File: src/rtl/psram_pkg.sv
`default_nettype none
// +--------------------------------------------------------------------------+
// | Module      : psram_pkg                                                  |
// | Description : Shared types and constants for the PSRAM read arbiter:     |
// |               FSM state encoding, requester indices, bus widths and the  |
// |               default access wait time.                                  |
// | Ports       : none (package)                                             |
// | Revision    : 1.0 - initial release                                      |
// +--------------------------------------------------------------------------+
package psram_pkg;

   localparam int ADR_W      = 26;   // PSRAM word address width
   localparam int DAT_W      = 16;   // PSRAM data bus width
   localparam int CNT_W      = 4;    // wait and starve counter width
   localparam int PSRAM_WAIT = 4;    // 4 x 20 ns = 80 ns, covers PSRAM tAA

   // Requester indices; also used as the grant-owner encoding.
   localparam logic REQ_DISP = 1'b0; // VGA background fetch, high priority
   localparam logic REQ_AUX  = 1'b1; // graphics/splash loader, low priority

   typedef enum logic {
      IDLE   = 1'b0,
      ACCESS = 1'b1
   } state_t;

endpackage
`default_nettype wire

File: src/rtl/psram_grant_sel.sv
`default_nettype none
// +--------------------------------------------------------------------------+
// | Module      : psram_grant_sel                                            |
// | Description : Winner selection between the display and aux requesters.  |
// |               Display wins ties until it has taken STARVE_LIMIT grants   |
// |               in a row while aux was waiting; the next tie then goes to  |
// |               aux.                                                       |
// | Ports       : clk, rst      - clock, synchronous active-high reset       |
// |               req0_i/req1_i - live request levels                        |
// |               grant_i       - a grant is being issued this cycle         |
// |               winner_o      - index of the requester that wins now       |
// | Revision    : 1.0 - initial release                                      |
// +--------------------------------------------------------------------------+
module psram_grant_sel
   import psram_pkg::*;
#(
   parameter int STARVE_LIMIT = 8
)(
   input  logic clk,
   input  logic rst,
   input  logic req0_i,
   input  logic req1_i,
   input  logic grant_i,
   output logic winner_o
);

   localparam logic [CNT_W-1:0] LIMIT = CNT_W'(STARVE_LIMIT);

   logic [CNT_W-1:0] starve_q, starve_d;
   logic             winner;

   // Aux wins when it is alone, or when display has used up its streak.
   always_comb begin
      winner = REQ_DISP;
      if (req1_i && (!req0_i || (starve_q == LIMIT))) begin
         winner = REQ_AUX;
      end
   end

   // The streak only grows on a display grant that overtook a waiting aux
   // request; that case implies starve_q < LIMIT, so it saturates at LIMIT.
   always_comb begin
      starve_d = starve_q;
      if (grant_i) begin
         if ((winner == REQ_DISP) && req1_i) begin
            starve_d = starve_q + CNT_W'(1);
         end else begin
            starve_d = '0;
         end
      end
   end

   always_ff @(posedge clk) begin
      if (rst) begin
         starve_q <= '0;
      end else begin
         starve_q <= starve_d;
      end
   end

   assign winner_o = winner;

endmodule
`default_nettype wire

File: src/rtl/psram_rd_arbiter.sv
`default_nettype none
// +--------------------------------------------------------------------------+
// | Module      : psram_rd_arbiter                                           |
// | Description : Read-only arbiter and access sequencer for the shared      |
// |               asynchronous PSRAM. Grants one of two requesters, drives   |
// |               registered address / chip enable / output enable, waits    |
// |               WAIT_CYCLES clocks and captures the data bus.              |
// | Ports       : clk, rst          - clock, synchronous active-high reset   |
// |               req0/adr0         - display request level and address      |
// |               ack0/valid0       - display accept / data-valid pulses     |
// |               req1/adr1         - aux request level and address          |
// |               ack1/valid1       - aux accept / data-valid pulses         |
// |               rdata             - last captured read word                |
// |               MemDB             - PSRAM data bus (input)                 |
// |               MemAdr/ce_L/oe_L  - registered PSRAM address and enables   |
// | Revision    : 1.0 - initial release                                      |
// +--------------------------------------------------------------------------+
module psram_rd_arbiter
   import psram_pkg::*;
#(
   parameter int WAIT_CYCLES  = PSRAM_WAIT,
   parameter int STARVE_LIMIT = 8
)(
   input  logic             clk,
   input  logic             rst,
   input  logic             req0,
   input  logic [ADR_W-1:0] adr0,
   output logic             ack0,
   output logic             valid0,
   input  logic             req1,
   input  logic [ADR_W-1:0] adr1,
   output logic             ack1,
   output logic             valid1,
   output logic [DAT_W-1:0] rdata,
   input  logic [DAT_W-1:0] MemDB,
   output logic [ADR_W-1:0] MemAdr,
   output logic             ce_L,
   output logic             oe_L
);

   // Loaded at grant; the access ends in the cycle the counter reads zero,
   // so address and enables are held for exactly WAIT_CYCLES cycles.
   localparam logic [CNT_W-1:0] CNT_LOAD = CNT_W'(WAIT_CYCLES - 1);

   state_t           state_q, state_d;
   logic [CNT_W-1:0] cnt_q, cnt_d;
   logic [ADR_W-1:0] adr_q, adr_d;
   logic             ce_q, ce_d;
   logic             oe_q, oe_d;
   logic             ack0_q, ack0_d;
   logic             ack1_q, ack1_d;
   logic             valid0_q, valid0_d;
   logic             valid1_q, valid1_d;
   logic [DAT_W-1:0] rdata_q, rdata_d;
   logic             owner_q, owner_d;   // who owns the access in flight
   logic             grant;
   logic             winner;

   psram_grant_sel #(
      .STARVE_LIMIT(STARVE_LIMIT)
   ) u_grant_sel (
      .clk      (clk),
      .rst      (rst),
      .req0_i   (req0),
      .req1_i   (req1),
      .grant_i  (grant),
      .winner_o (winner)
   );

   always_comb begin
      state_d  = state_q;
      cnt_d    = cnt_q;
      adr_d    = adr_q;
      ce_d     = ce_q;
      oe_d     = oe_q;
      ack0_d   = 1'b0;
      ack1_d   = 1'b0;
      valid0_d = 1'b0;
      valid1_d = 1'b0;
      rdata_d  = rdata_q;
      owner_d  = owner_q;
      grant    = 1'b0;

      case (state_q)
         IDLE: begin
            ce_d = 1'b1;
            oe_d = 1'b1;
            if (req0 || req1) begin
               grant    = 1'b1;
               adr_d    = (winner == REQ_AUX) ? adr1 : adr0;
               ce_d     = 1'b0;
               oe_d     = 1'b0;
               ack0_d   = (winner == REQ_DISP);
               ack1_d   = (winner == REQ_AUX);
               owner_d  = winner;
               cnt_d    = CNT_LOAD;
               state_d  = ACCESS;
            end
         end

         ACCESS: begin
            if (cnt_q != '0) begin
               cnt_d = cnt_q - CNT_W'(1);
            end else begin
               // Valid is steered by the latched owner: live req may
               // already have dropped or changed since the ack.
               rdata_d  = MemDB;
               valid0_d = (owner_q == REQ_DISP);
               valid1_d = (owner_q == REQ_AUX);
               ce_d     = 1'b1;
               oe_d     = 1'b1;
               state_d  = IDLE;
            end
         end

         default: begin
            state_d = IDLE;
         end
      endcase
   end

   always_ff @(posedge clk) begin
      if (rst) begin
         state_q  <= IDLE;
         cnt_q    <= '0;
         adr_q    <= '0;
         ce_q     <= 1'b1;
         oe_q     <= 1'b1;
         ack0_q   <= 1'b0;
         ack1_q   <= 1'b0;
         valid0_q <= 1'b0;
         valid1_q <= 1'b0;
         rdata_q  <= '0;
         owner_q  <= REQ_DISP;
      end else begin
         state_q  <= state_d;
         cnt_q    <= cnt_d;
         adr_q    <= adr_d;
         ce_q     <= ce_d;
         oe_q     <= oe_d;
         ack0_q   <= ack0_d;
         ack1_q   <= ack1_d;
         valid0_q <= valid0_d;
         valid1_q <= valid1_d;
         rdata_q  <= rdata_d;
         owner_q  <= owner_d;
      end
   end

   assign ack0   = ack0_q;
   assign ack1   = ack1_q;
   assign valid0 = valid0_q;
   assign valid1 = valid1_q;
   assign rdata  = rdata_q;
   assign MemAdr = adr_q;
   assign ce_L   = ce_q;
   assign oe_L   = oe_q;

endmodule
`default_nettype wire

File: config.mk
export PLATFORM = asap7
export DESIGN_NAME = psram_rd_arbiter
export DESIGN_NICKNAME = d
export VERILOG_FILES = /design/src/rtl/psram_pkg.sv /design/src/rtl/psram_grant_sel.sv /design/src/rtl/psram_rd_arbiter.sv
export SDC_FILE = /design/constraint.sdc
export NUM_CORES = 1
export LEC_CHECK = 0
export ABC_CLOCK_PERIOD_IN_PS = 260
export BUFFER_PORTS_ARGS = -buffer_cell BUFx2_ASAP7_75t_R
export CAP_MARGIN = 20
export CORE_MARGIN = 1
export CORE_UTILIZATION = 48
export CORNER = TC
export CTS_CLUSTER_SIZE = 25
export DETAILED_ROUTE_END_ITERATION = 6
export GPL_TIMING_DRIVEN = 1
export PLACE_DENSITY_LB_ADDON = 0.2
export SLEW_MARGIN = 10
export SYNTH_ARGS = -nofsm -noshare
export SYNTH_HDL_FRONTEND = slang
export SYNTH_SLANG_ARGS = --single-unit
File: constraint.sdc
# times in ps, capacitances in fF
create_clock -name clk -period 260 [get_ports clk]
set_clock_uncertainty 10 [all_clocks]
set_input_delay 39 -clock clk [delete_from_list [all_inputs] [get_ports clk]]
set_output_delay 39 -clock clk [all_outputs]
set_load 1 [all_outputs]
==> impl_metrics.env, run 1 <==
export IMPL_dp_cells=575
export IMPL_vias=4407
export IMPL_drc=0
export IMPL_die_w_um=12.1
export IMPL_drtAntennaViolNets=0
export IMPL_hp_class="in -> reg"
export IMPL_hold_violations=0
export IMPL_cap_violations=0
export IMPL_coreArea_um2=100
export IMPL_gp_congestion=0.534
export IMPL_ys_ff_latch=57
export IMPL_synth_area_top_cells="DFFHQNx1, OA21x2, OA22x2, OR5x1, INVx1"
export IMPL_final_common_cell="BUFx2"
export IMPL_grt_start_max_net_pins=34
export IMPL_synth_fp_nets=467
export IMPL_wl_per_cell_um=1.81
export IMPL_finalWorstSetupSlack_ps=3.46
export IMPL_root_buffer="BUFx2"
export IMPL_slew_viol_final=0
export IMPL_drive_gt1_frac=0.657
export IMPL_rows=37
export IMPL_nets=645
export IMPL_drt_initial_drc_count=83
export IMPL_rsz0062_at_grt="false"
export IMPL_cts_sinks=57
export IMPL_worstSetupStartpointType="register"
export IMPL_start_util=0.486
export IMPL_grt_overflow=0
export IMPL_clk_path_buf_depth=2
export IMPL_syn_area_um2=48.7
export IMPL_cts_htree_levels=3
export IMPL_setup_viol_count_final=0
export IMPL_rrSetupSlack_ps=3
export IMPL_vias_per_cell=6.76
export IMPL_finalWirelength_um=1180
export IMPL_hpwlAfterDp_um=807
export IMPL_fin_crit_ps=257
export IMPL_arrival_ps=297
export IMPL_crit_path_end="rdata[8]"
export IMPL_status="complete, no violations"
export IMPL_power_total_mw=0.756
export IMPL_power_per_cell_area_mw_per_mm2=11600
export IMPL_die_height_um=12.1
export IMPL_fin_setup_tns_ps=0
export IMPL_synth_top_area_share=0.341
export IMPL_clock_fmax_mhz=3900
export IMPL_fill_cells=554
export IMPL_portBuffers=119
export IMPL_maxSlewHeadroom=0.770
export IMPL_antenna_cells=0
export IMPL_yosysSeqAreaShare=0.341
export IMPL_fin_crit_sh=0.987
export IMPL_crit_start="state_q"
export IMPL_final_cells=652
export IMPL_mostFrequentLayoutCells="BUFx2, OA21x2, DFFHQNx1, INVx1"
export IMPL_cts_tree="built"
export IMPL_rr_endpoint="rdata[8]"
export IMPL_ys_warn_count=1
export IMPL_cp_end_kind="register"
export IMPL_ioPinCount=120
export IMPL_grt_pass1_vias=4083
export IMPL_dieArea_um2=146
export IMPL_dp_slack_ps=-3.25
export IMPL_clock_latency_ps=63
export IMPL_worstPathMaxFanout=33
export IMPL_path_clk_slew_ps=35
export IMPL_required_ps=301
export IMPL_syn_to_final_growth_pct=33.4
export IMPL_cts_made_buffers=9
export IMPL_worstSetupPathType="reg -> reg"
export IMPL_syn_inst=395
export IMPL_p_leak_nw=61.1
export IMPL_grt_first_pass_wirelength_um=1860
export IMPL_reg2reg_depth=5
export IMPL_yosysTopAreaCell="DFFHQNx1"
export IMPL_drtPass1Iterations=3
export IMPL_r2r_start="state_q"
export IMPL_worst_pin_slew_ps=73.7
export IMPL_postSynthAreaPerCell_um2=0.123
export IMPL_synth_distinct_cells=29
export IMPL_globalRouteTotalUtil=0.0956
export IMPL_peakVddDrop_mv=5.21
==> sequential cells by signal, summed over array words and instances (netlist names) <==
name                  count
valid0                    1
rdata                    16
cnt_q                     4
owner_q                   1
MemAdr                   26
state_q                   1
oe_L                      1
valid1                    1
u_grant_sel.starve_q      4
ack1                      1
ack0                      1
==> critical path: stages (launching register included) <==
cell,delay [ps]
DFFHQNx2,83
BUFx6f,28
OR4x1,36
BUFx6f,32
NAND2x1,17
OA211x2,28
==> worst min-delay path by stage <==
stage             start    endpoint  slack (ps)  cells after the start
5_1_grt        adr0[15]  MemAdr[15]          -1                      3
2_1_floorplan  MemDB[3]    rdata[3]          48                      1
3_3_place_gp    owner_q      valid0          51                      1
6_report       adr0[15]  MemAdr[15]           3                      3
3_5_place_dp    owner_q      valid0          51                      1
4_1_cts        adr0[17]  MemAdr[17]        0.05                      3
==> synth_stat cells <==
library cell  number
NAND2x1           17
AO21x1             5
OR5x1             26
NOR2x1             7
OA21x2            57
OA22x2            26
BUFx12f            2
AO221x1            1
BUFx2             18
OA211x2           18
AND3x2            20
AND5x1             1
AOI21x1            1
DFFHQNx1          57
XOR2x2             1
BUFx3             10
INVx2              2
OR3x1              8
AOI211x1           1
AND4x1             6
AO32x1             1
OR4x1              2
AND3x1             9
BUFx6f             7
AND2x2             3
OAI21x1            1
NAND2x2            4
INVx1             57
OR2x2             27
==> logic make-up after synthesis <==
kind of cell | share of synthesized area
buf+inv | 0.130
xor+xnor | 0.00329
compound gates | 0.263
flops | 0.341
simple gates | 0.263
==> area by class of cell <==
type / count / area (um2) / area share
Sequential cell: 57 / 16.6 / 0.256
Clock inverter: 3 / 0.292 / 0.00449
Clock buffer: 13 / 1.71 / 0.0262
Tap cell: 74 / 2.16 / 0.0332
Timing Repair Buffer: 203 / 15.6 / 0.241
Inverter: 59 / 2.62 / 0.0404
Multi-Input combinational cell: 243 / 26.0 / 0.399
==> power by group <==
part	total, mW	leakage [nW]	switching (mW)	internal, mW
Sequential	0.305	12.9	0.0124	0.293
Combinational	0.213	45.6	0.0911	0.122
Clock	0.238	2.61	0.111	0.127
Total	0.756	61.1	0.214	0.542
==> stage by stage <==
stage	hold slack (ps)	cell area, um2	util
detailed placement	51.0	58.3	0.582
global placement	51.0	58.3	0.582
CTS	0.0535	62.2	0.620
global route	-0.950	65.0	0.648
floorplan	48.4	48.7	-
finish	2.97	65.0	0.648
==> what timing repair did <==
item	CTS	global route
endpoints found under the setup margin	25	25
cloned	0	1
setup buffers	0	2
endpoints found under the hold margin	26	24
pin swaps	1	1
hold buffers	25	33
gates resized for setup	1	3
==> routing by layer <==
metal / wire, um / track usage / part of all wire / vias up
M1: - / - / - / 1743
M2: 441 / 0.223 / 0.37 / 2236
M3: 527 / 0.172 / 0.45 / 346
M4: 139 / 0.0343 / 0.12 / 82
M5: 73 / 0.0430 / 0.062 / 0
M6: 0 / 0 / 0 / 0
M7: 0 / 0 / 0 / -
(Power assumes the default switching activity.)
==> run 2: changes to the inputs <==
--- a/config.mk
+++ b/config.mk
@@ -8,8 +8,10 @@
 export ABC_CLOCK_PERIOD_IN_PS = 260
 export BUFFER_PORTS_ARGS = -buffer_cell BUFx2_ASAP7_75t_R
 export CAP_MARGIN = 20
+export CELL_PAD_IN_SITES_DETAIL_PLACEMENT = 2
+export CELL_PAD_IN_SITES_GLOBAL_PLACEMENT = 2
 export CORE_MARGIN = 1
-export CORE_UTILIZATION = 48
+export CORE_UTILIZATION = 29
 export CORNER = TC
 export CTS_CLUSTER_SIZE = 25
 export DETAILED_ROUTE_END_ITERATION = 6
==> run 2 against run 1 <==
Net effect: wire length up 21%; combinational power is 3% lower; flip-flop and latch count stayed put; setup slack better by 15 ps; sequential share of layout area up 0.53 points; register-to-register slack improved by 15 ps; global-route usage fell by 1.7 points; critical endpoint is now MemAdr[12]; largest cell class unchanged; highest routed layer unchanged.
==> impl_metrics.env, run 2 (synthesized netlist as in run 1, its figures left out) <==
export IMPL_globalRouteTotalUtil=0.0783
export IMPL_hpwlAfterDp_um=988
export IMPL_fin_crit_sh=0.928
export IMPL_start_util=0.298
export IMPL_coreArea_um2=164
export IMPL_root_buffer="BUFx4"
export IMPL_die_height_um=15.0
export IMPL_cts_tree="built"
export IMPL_cts_made_buffers=9
export IMPL_finalWorstSetupSlack_ps=18.7
export IMPL_vias_per_cell=6.71
export IMPL_slew_viol_final=0
export IMPL_power_per_cell_area_mw_per_mm2=13600
export IMPL_hold_violations=0
export IMPL_peakVddDrop_mv=4.42
export IMPL_seq_area_um2=16.6
export IMPL_wl_per_cell_um=2.26
export IMPL_finalWirelength_um=1430
export IMPL_rsz0062_at_grt="false"
export IMPL_syn_to_final_growth_pct=30.5
export IMPL_cts_htree_levels=3
export IMPL_path_clk_slew_ps=22
export IMPL_seq_power_share=0.352
export IMPL_grt_start_max_net_pins=34
export IMPL_nets=603
export IMPL_ioPinCount=120
export IMPL_status="complete, no violations"
export IMPL_fill_cells=1016
export IMPL_fin_setup_tns_ps=0
export IMPL_required_ps=301
export IMPL_drtPass1Iterations=2
export IMPL_cts_sinks=57
export IMPL_intPower_mw=0.648
export IMPL_arrival_ps=282
export IMPL_combPwrFrac=0.238
export IMPL_multiInputGateArea_um2=25.8
export IMPL_maxSlewHeadroom=0.806
export IMPL_cap_violations=0
export IMPL_worstSetupPathType="reg -> reg"
export IMPL_fin_crit_ps=241
export IMPL_drt_initial_drc_count=76
export IMPL_worstPathMaxFanout=15
export IMPL_largest_register_ffs=26
export IMPL_worst_pin_slew_ps=62.2
export IMPL_p_leak_nw=60.2
export IMPL_dieArea_um2=224
export IMPL_grt_pass1_vias=4334
export IMPL_clk_path_buf_depth=2
export IMPL_power_share_clock=0.409
export IMPL_cp_end_kind="register"
export IMPL_antenna_cells=0
export IMPL_die_w_um=15.0
export IMPL_dp_slack_ps=8.56
export IMPL_gp_congestion=0.511
export IMPL_rows=47
export IMPL_grt_overflow=0
export IMPL_clock_fmax_mhz=4140
export IMPL_setup_viol_count_final=0
export IMPL_swShare=0.252
export IMPL_drive_gt1_frac=0.627
export IMPL_drc=0
export IMPL_portBuffers=119
export IMPL_drtAntennaViolNets=0
export IMPL_mostFrequentLayoutCells="BUFx2, DFFHQNx1, INVx1, OA21x2"
export IMPL_postCtsSetupRepairBufs=0
export IMPL_final_common_cell="BUFx2"
export IMPL_final_util=0.388
export IMPL_vias=4228
export IMPL_worstSetupStartpointType="register"
export IMPL_hp_class="in -> reg"
export IMPL_grt_first_pass_wirelength_um=2210
export IMPL_clock_latency_ps=63
export IMPL_p_switching_mw=0.218
-- run 2: stage by stage --
| step | cells | hold WS (ps) | area, um2 | power [mW] |
|---|---|---|---|---|
| finish | 630 | 2.91 | 63.6 | 0.866 |
| global route | 630 | 0.253 | 63.6 | 0.892 |
| CTS | 629 | 1.41 | 63.5 | 0.871 |
| detailed placement | 596 | 52.4 | 59.2 | 0.518 |
| global placement | 596 | 51.9 | 59.2 | 0.516 |
| floorplan | 395 | 48.4 | 48.7 | 0.460 |
-- run 2: what timing repair did --
action,4_1_cts,5_1_grt
hold endpoints to repair,17,1
endpoints found under the setup margin,0,6
hold buffers,17,1
gates resized for setup,0,1
-- run 2: final timing paths --
kind / depth (start not counted) / slack (ps) / end / startpoint
worst max-delay path: 6 / 19 / MemAdr[12] / state_q
worst max register to register: 6 / 19 / MemAdr[12] / state_q
worst min register to register: 1 / 51 / valid0 / owner_q
worst min-delay path: 3 / 3 / cnt_q[2] / rst
-- run 2: critical path, stage by stage, from the launching register on --
cell and delay (ps):
DFFHQNx1 59, BUFx6f 28, INVx1 14, OR3x1 21, BUFx3 36, OA22x2 31
AND3x2 27
-- run 2: metal layers --
| layer | GRT usage | routed length, um | share of wire |
|---|---|---|---|
| M2 | 0.175 | 604 | 0.42 |
| M3 | 0.149 | 646 | 0.45 |
| M4 | 0.0297 | 106 | 0.074 |
| M5 | 0.0305 | 67 | 0.047 |
| M6 | 0 | 0 | 0 |
| M7 | 0 | 0 | 0 |
-- run 2: final cells by class --
class | count | area share
clock buffers | 15 | 0.0470
multi-input cells | 242 | 0.406
well taps | 94 | 0.0431
inverters | 59 | 0.0410
clock inverters | 1 | 0.00160
flip-flops and latches | 57 | 0.261
repair buffers | 162 | 0.201
-- run 2: power by group through the flow --
stage          clock [mW]  combinational (mW)  sequential (mW)
3_3_place_gp            0               0.201            0.316
5_1_grt             0.367               0.218            0.307
3_5_place_dp            0               0.202            0.316
4_1_cts             0.358               0.208            0.305
2_1_floorplan           0               0.144            0.316
6_report            0.355               0.206            0.305
==> run 3: changes to the inputs <==
--- a/config.mk
+++ b/config.mk
@@ -5,13 +5,14 @@
 export SDC_FILE = /design/constraint.sdc
 export NUM_CORES = 1
 export LEC_CHECK = 0
+export ABC_AREA = 1
 export ABC_CLOCK_PERIOD_IN_PS = 260
 export BUFFER_PORTS_ARGS = -buffer_cell BUFx2_ASAP7_75t_R
 export CAP_MARGIN = 20
 export CELL_PAD_IN_SITES_DETAIL_PLACEMENT = 2
 export CELL_PAD_IN_SITES_GLOBAL_PLACEMENT = 2
 export CORE_MARGIN = 1
-export CORE_UTILIZATION = 29
+export CORE_UTILIZATION = 28
 export CORNER = TC
 export CTS_CLUSTER_SIZE = 25
 export DETAILED_ROUTE_END_ITERATION = 6
==> run 3 against run 2 <==
Net effect: final cell count fell by 2.2%; utilization rose by 1.4 points; worst hold slack improved by 1.9 ps; synthesized cell count fell by 18%; sequential power rose by 3%; sequential share of layout area rose by 1.8 points; combinational power rose by 3%; wire length fell by 26%; non-clock buffer count rose by 45; count of clock-buffer cells in the layout rose by 1; critical endpoint unchanged.
==> impl_metrics.env, run 3 <==
export IMPL_status="complete, no violations"
export IMPL_grt_overflow=0
export IMPL_cp_end_kind="register"
export IMPL_worstSetupPathType="reg -> reg"
export IMPL_ioPinCount=120
export IMPL_p_leak_nw=48.6
export IMPL_hpwlAfterDp_um=735
export IMPL_fin_crit_sh=0.987
export IMPL_wl_per_cell_um=1.71
export IMPL_synth_async_reset_ratio=0
export IMPL_clock_latency_ps=62
export IMPL_maxSlewHeadroom=0.707
export IMPL_grt_start_max_net_pins=34
export IMPL_dp_cells=526
export IMPL_synth_area_top_cells="DFFHQNx1, AOI21x1, NAND2x1, AO21x1, OAI21x1"
export IMPL_setup_viol_count_final=0
export IMPL_power_share_clock=0.291
export IMPL_rrSetupSlack_ps=3
export IMPL_grt_pass1_vias=3778
export IMPL_ys_warn_count=1
export IMPL_arrival_ps=305
export IMPL_die_w_um=14.3
export IMPL_vias=3412
export IMPL_die_height_um=14.3
export IMPL_synth_top_area_share=0.394
export IMPL_drt_initial_drc_count=56
export IMPL_hold_violations=0
export IMPL_synth_simple_area_share=0.128
export IMPL_worstPathMaxFanout=28
export IMPL_drc=0
export IMPL_syn_to_final_growth_pct=41.4
export IMPL_path_clk_slew_ps=20
export IMPL_power_per_cell_area_mw_per_mm2=12400
export IMPL_hp_class="in -> reg"
export IMPL_start_util=0.284
export IMPL_largest_register_ffs=26
export IMPL_slew_viol_final=0
export IMPL_worstSetupStartpointType="register"
export IMPL_required_ps=308
export IMPL_syn_area_um2=42.2
export IMPL_final_cells=616
export IMPL_holdWs_ps=4.83
export IMPL_antenna_cells=0
export IMPL_peakVddDrop_mv=3.02
export IMPL_yosysTopAreaCell="DFFHQNx1"
export IMPL_cts_htree_levels=3
export IMPL_root_buffer="BUFx4"
export IMPL_yosysMostFrequentCell="AOI21x1"
export IMPL_dieArea_um2=204
export IMPL_drive_gt1_frac=0.458
export IMPL_worst_pin_slew_ps=93.6
export IMPL_cap_violations=0
export IMPL_globalRouteTotalUtil=0.0659
export IMPL_drtAntennaViolNets=0
export IMPL_cts_tree="built"
export IMPL_combPwrFrac=0.286
export IMPL_gp_congestion=0.522
export IMPL_intPower_mw=0.520
export IMPL_coreArea_um2=148
export IMPL_drtPass1Iterations=2
export IMPL_postSynthAreaPerCell_um2=0.130
export IMPL_synth_compound_area_share=0.344
export IMPL_synth_ff_type="DFFHQNx1"
export IMPL_clock_fmax_mhz=3900
export IMPL_grt_first_pass_wirelength_um=1710
export IMPL_syn_inst=325
export IMPL_yosysSeqAreaShare=0.394
export IMPL_fin_crit_ps=257
export IMPL_portBuffers=119
export IMPL_synth_comb_area_leader="compound AO/OA/AOI/OAI gates"
export IMPL_mostFrequentLayoutCells="BUFx2, AOI21x1, DFFHQNx1, INVx1, NAND2x1"
export IMPL_clk_path_buf_depth=2
export IMPL_fin_setup_tns_ps=0
export IMPL_vias_per_cell=5.54
export IMPL_swShare=0.299
export IMPL_synth_distinct_cells=30
export IMPL_seq_power_share=0.424
export IMPL_final_common_cell="BUFx2"
export IMPL_synth_fp_nets=397
export IMPL_cts_made_buffers=9
export IMPL_ys_ff_latch=57
export IMPL_synthXorXnorAreaFrac=0.00380
export IMPL_nets=593
export IMPL_rows=45
export IMPL_cts_sinks=57
export IMPL_rsz0062_at_grt="false"
export IMPL_finalWirelength_um=1050
export IMPL_synth_commonest_cells="AOI21x1, DFFHQNx1, INVx1"
export IMPL_p_switching_mw=0.222
export IMPL_synth_fa_ha_area_frac=0
==> run 3: cell types whose count changed after synthesis, sizes merged, moves of 5 or more <==
cell | previous run | this run
OAI21 | 1 | 21
OA22 | 26 | 0
AOI21 | 1 | 76
OA21 | 57 | 2
AO21 | 5 | 29
AND3 | 29 | 2
AND4 | 6 | 1
OR2 | 27 | 1
BUF | 37 | 22
OR3 | 8 | 0
OA211 | 18 | 0
NAND2 | 21 | 33
OR5 | 26 | 0
==> run 3: area by class of cell <==
type | count | area [um2]
clock buffer | 16 | 1.82
fill | 986 | 88.6
inverter | 60 | 2.76
multi-input combinational | 186 | 20.1
sequential | 57 | 16.6
tap | 90 | 2.62
timing repair buffer | 207 | 15.7
==> run 3: worst max-delay path, cell delays in order, from the launching register on <==
cell and delay [ps]:
DFFHQNx1 61, INVx2 19, NOR2x1 14, AOI21x1 22
NOR2x2 22, BUFx10 34, AOI21x1 23, AOI21x1 12
BUFx2 21
==> run 3: path summary, 6_finish.rpt <==
check                                              from         end  cells past startpoint
worst max-delay path            u_grant_sel.starve_q[2]  MemAdr[12]                      8
worst max register to register  u_grant_sel.starve_q[2]  MemAdr[12]                      8
worst min register to register                     oe_L        oe_L                      1
worst min-delay path                           MemDB[8]    rdata[8]                      4
==> run 3: routing by layer <==
| metal | GRT usage | routed length (um) | vias up |
|---|---|---|---|
| M7 | 0 | 0 | - |
| M6 | 0 | 0 | 0 |
| M5 | 0.0393 | 81 | 0 |
| M4 | 0.0323 | 85 | 81 |
| M3 | 0.131 | 502 | 166 |
| M2 | 0.121 | 384 | 1734 |
| M1 | - | - | 1431 |
==> run 3: metrics by stage <==
stage / util / setup WS [ps] / instance area [um2] / power, mW
after global placement: 0.353 / 22.9 / 52.3 / 0.510
after floorplan: - / 24.3 / 42.2 / 0.455
after detailed placement: 0.353 / 22.0 / 52.3 / 0.512
final: 0.402 / 3.45 / 59.6 / 0.742
after CTS: 0.399 / 6.35 / 59.1 / 0.748
after global routing: 0.402 / 1.14 / 59.6 / 0.771
==> run 3: repair_timing <==
action | 4_1_cts | 5_1_grt
hold buffers | 68 | 6
setup endpoints to repair | 0 | 25
endpoints found under the hold margin | 42 | 6
resized for setup | 0 | 3
setup buffers | 0 | 0
==> run 3: cell families (layout without fill, tap and decap cells) <==
logic type / Yosys count / after routing
buffers and inverters: 82 / 283
xor gates and xnor gates: 1 / 1
and+or+nand+nor: 54 / 54
DFF: 57 / 57
AOI/OAI and AO/OA: 131 / 131
==> run 3: power groups by stage <==
stage / logic, mW / clock network, mW / registers (mW)
after floorplan: 0.131 / 0 / 0.324
after global placement: 0.186 / 0 / 0.324
after detailed placement: 0.188 / 0 / 0.324
after CTS: 0.212 / 0.222 / 0.314
after global routing: 0.225 / 0.231 / 0.315
final: 0.212 / 0.216 / 0.314
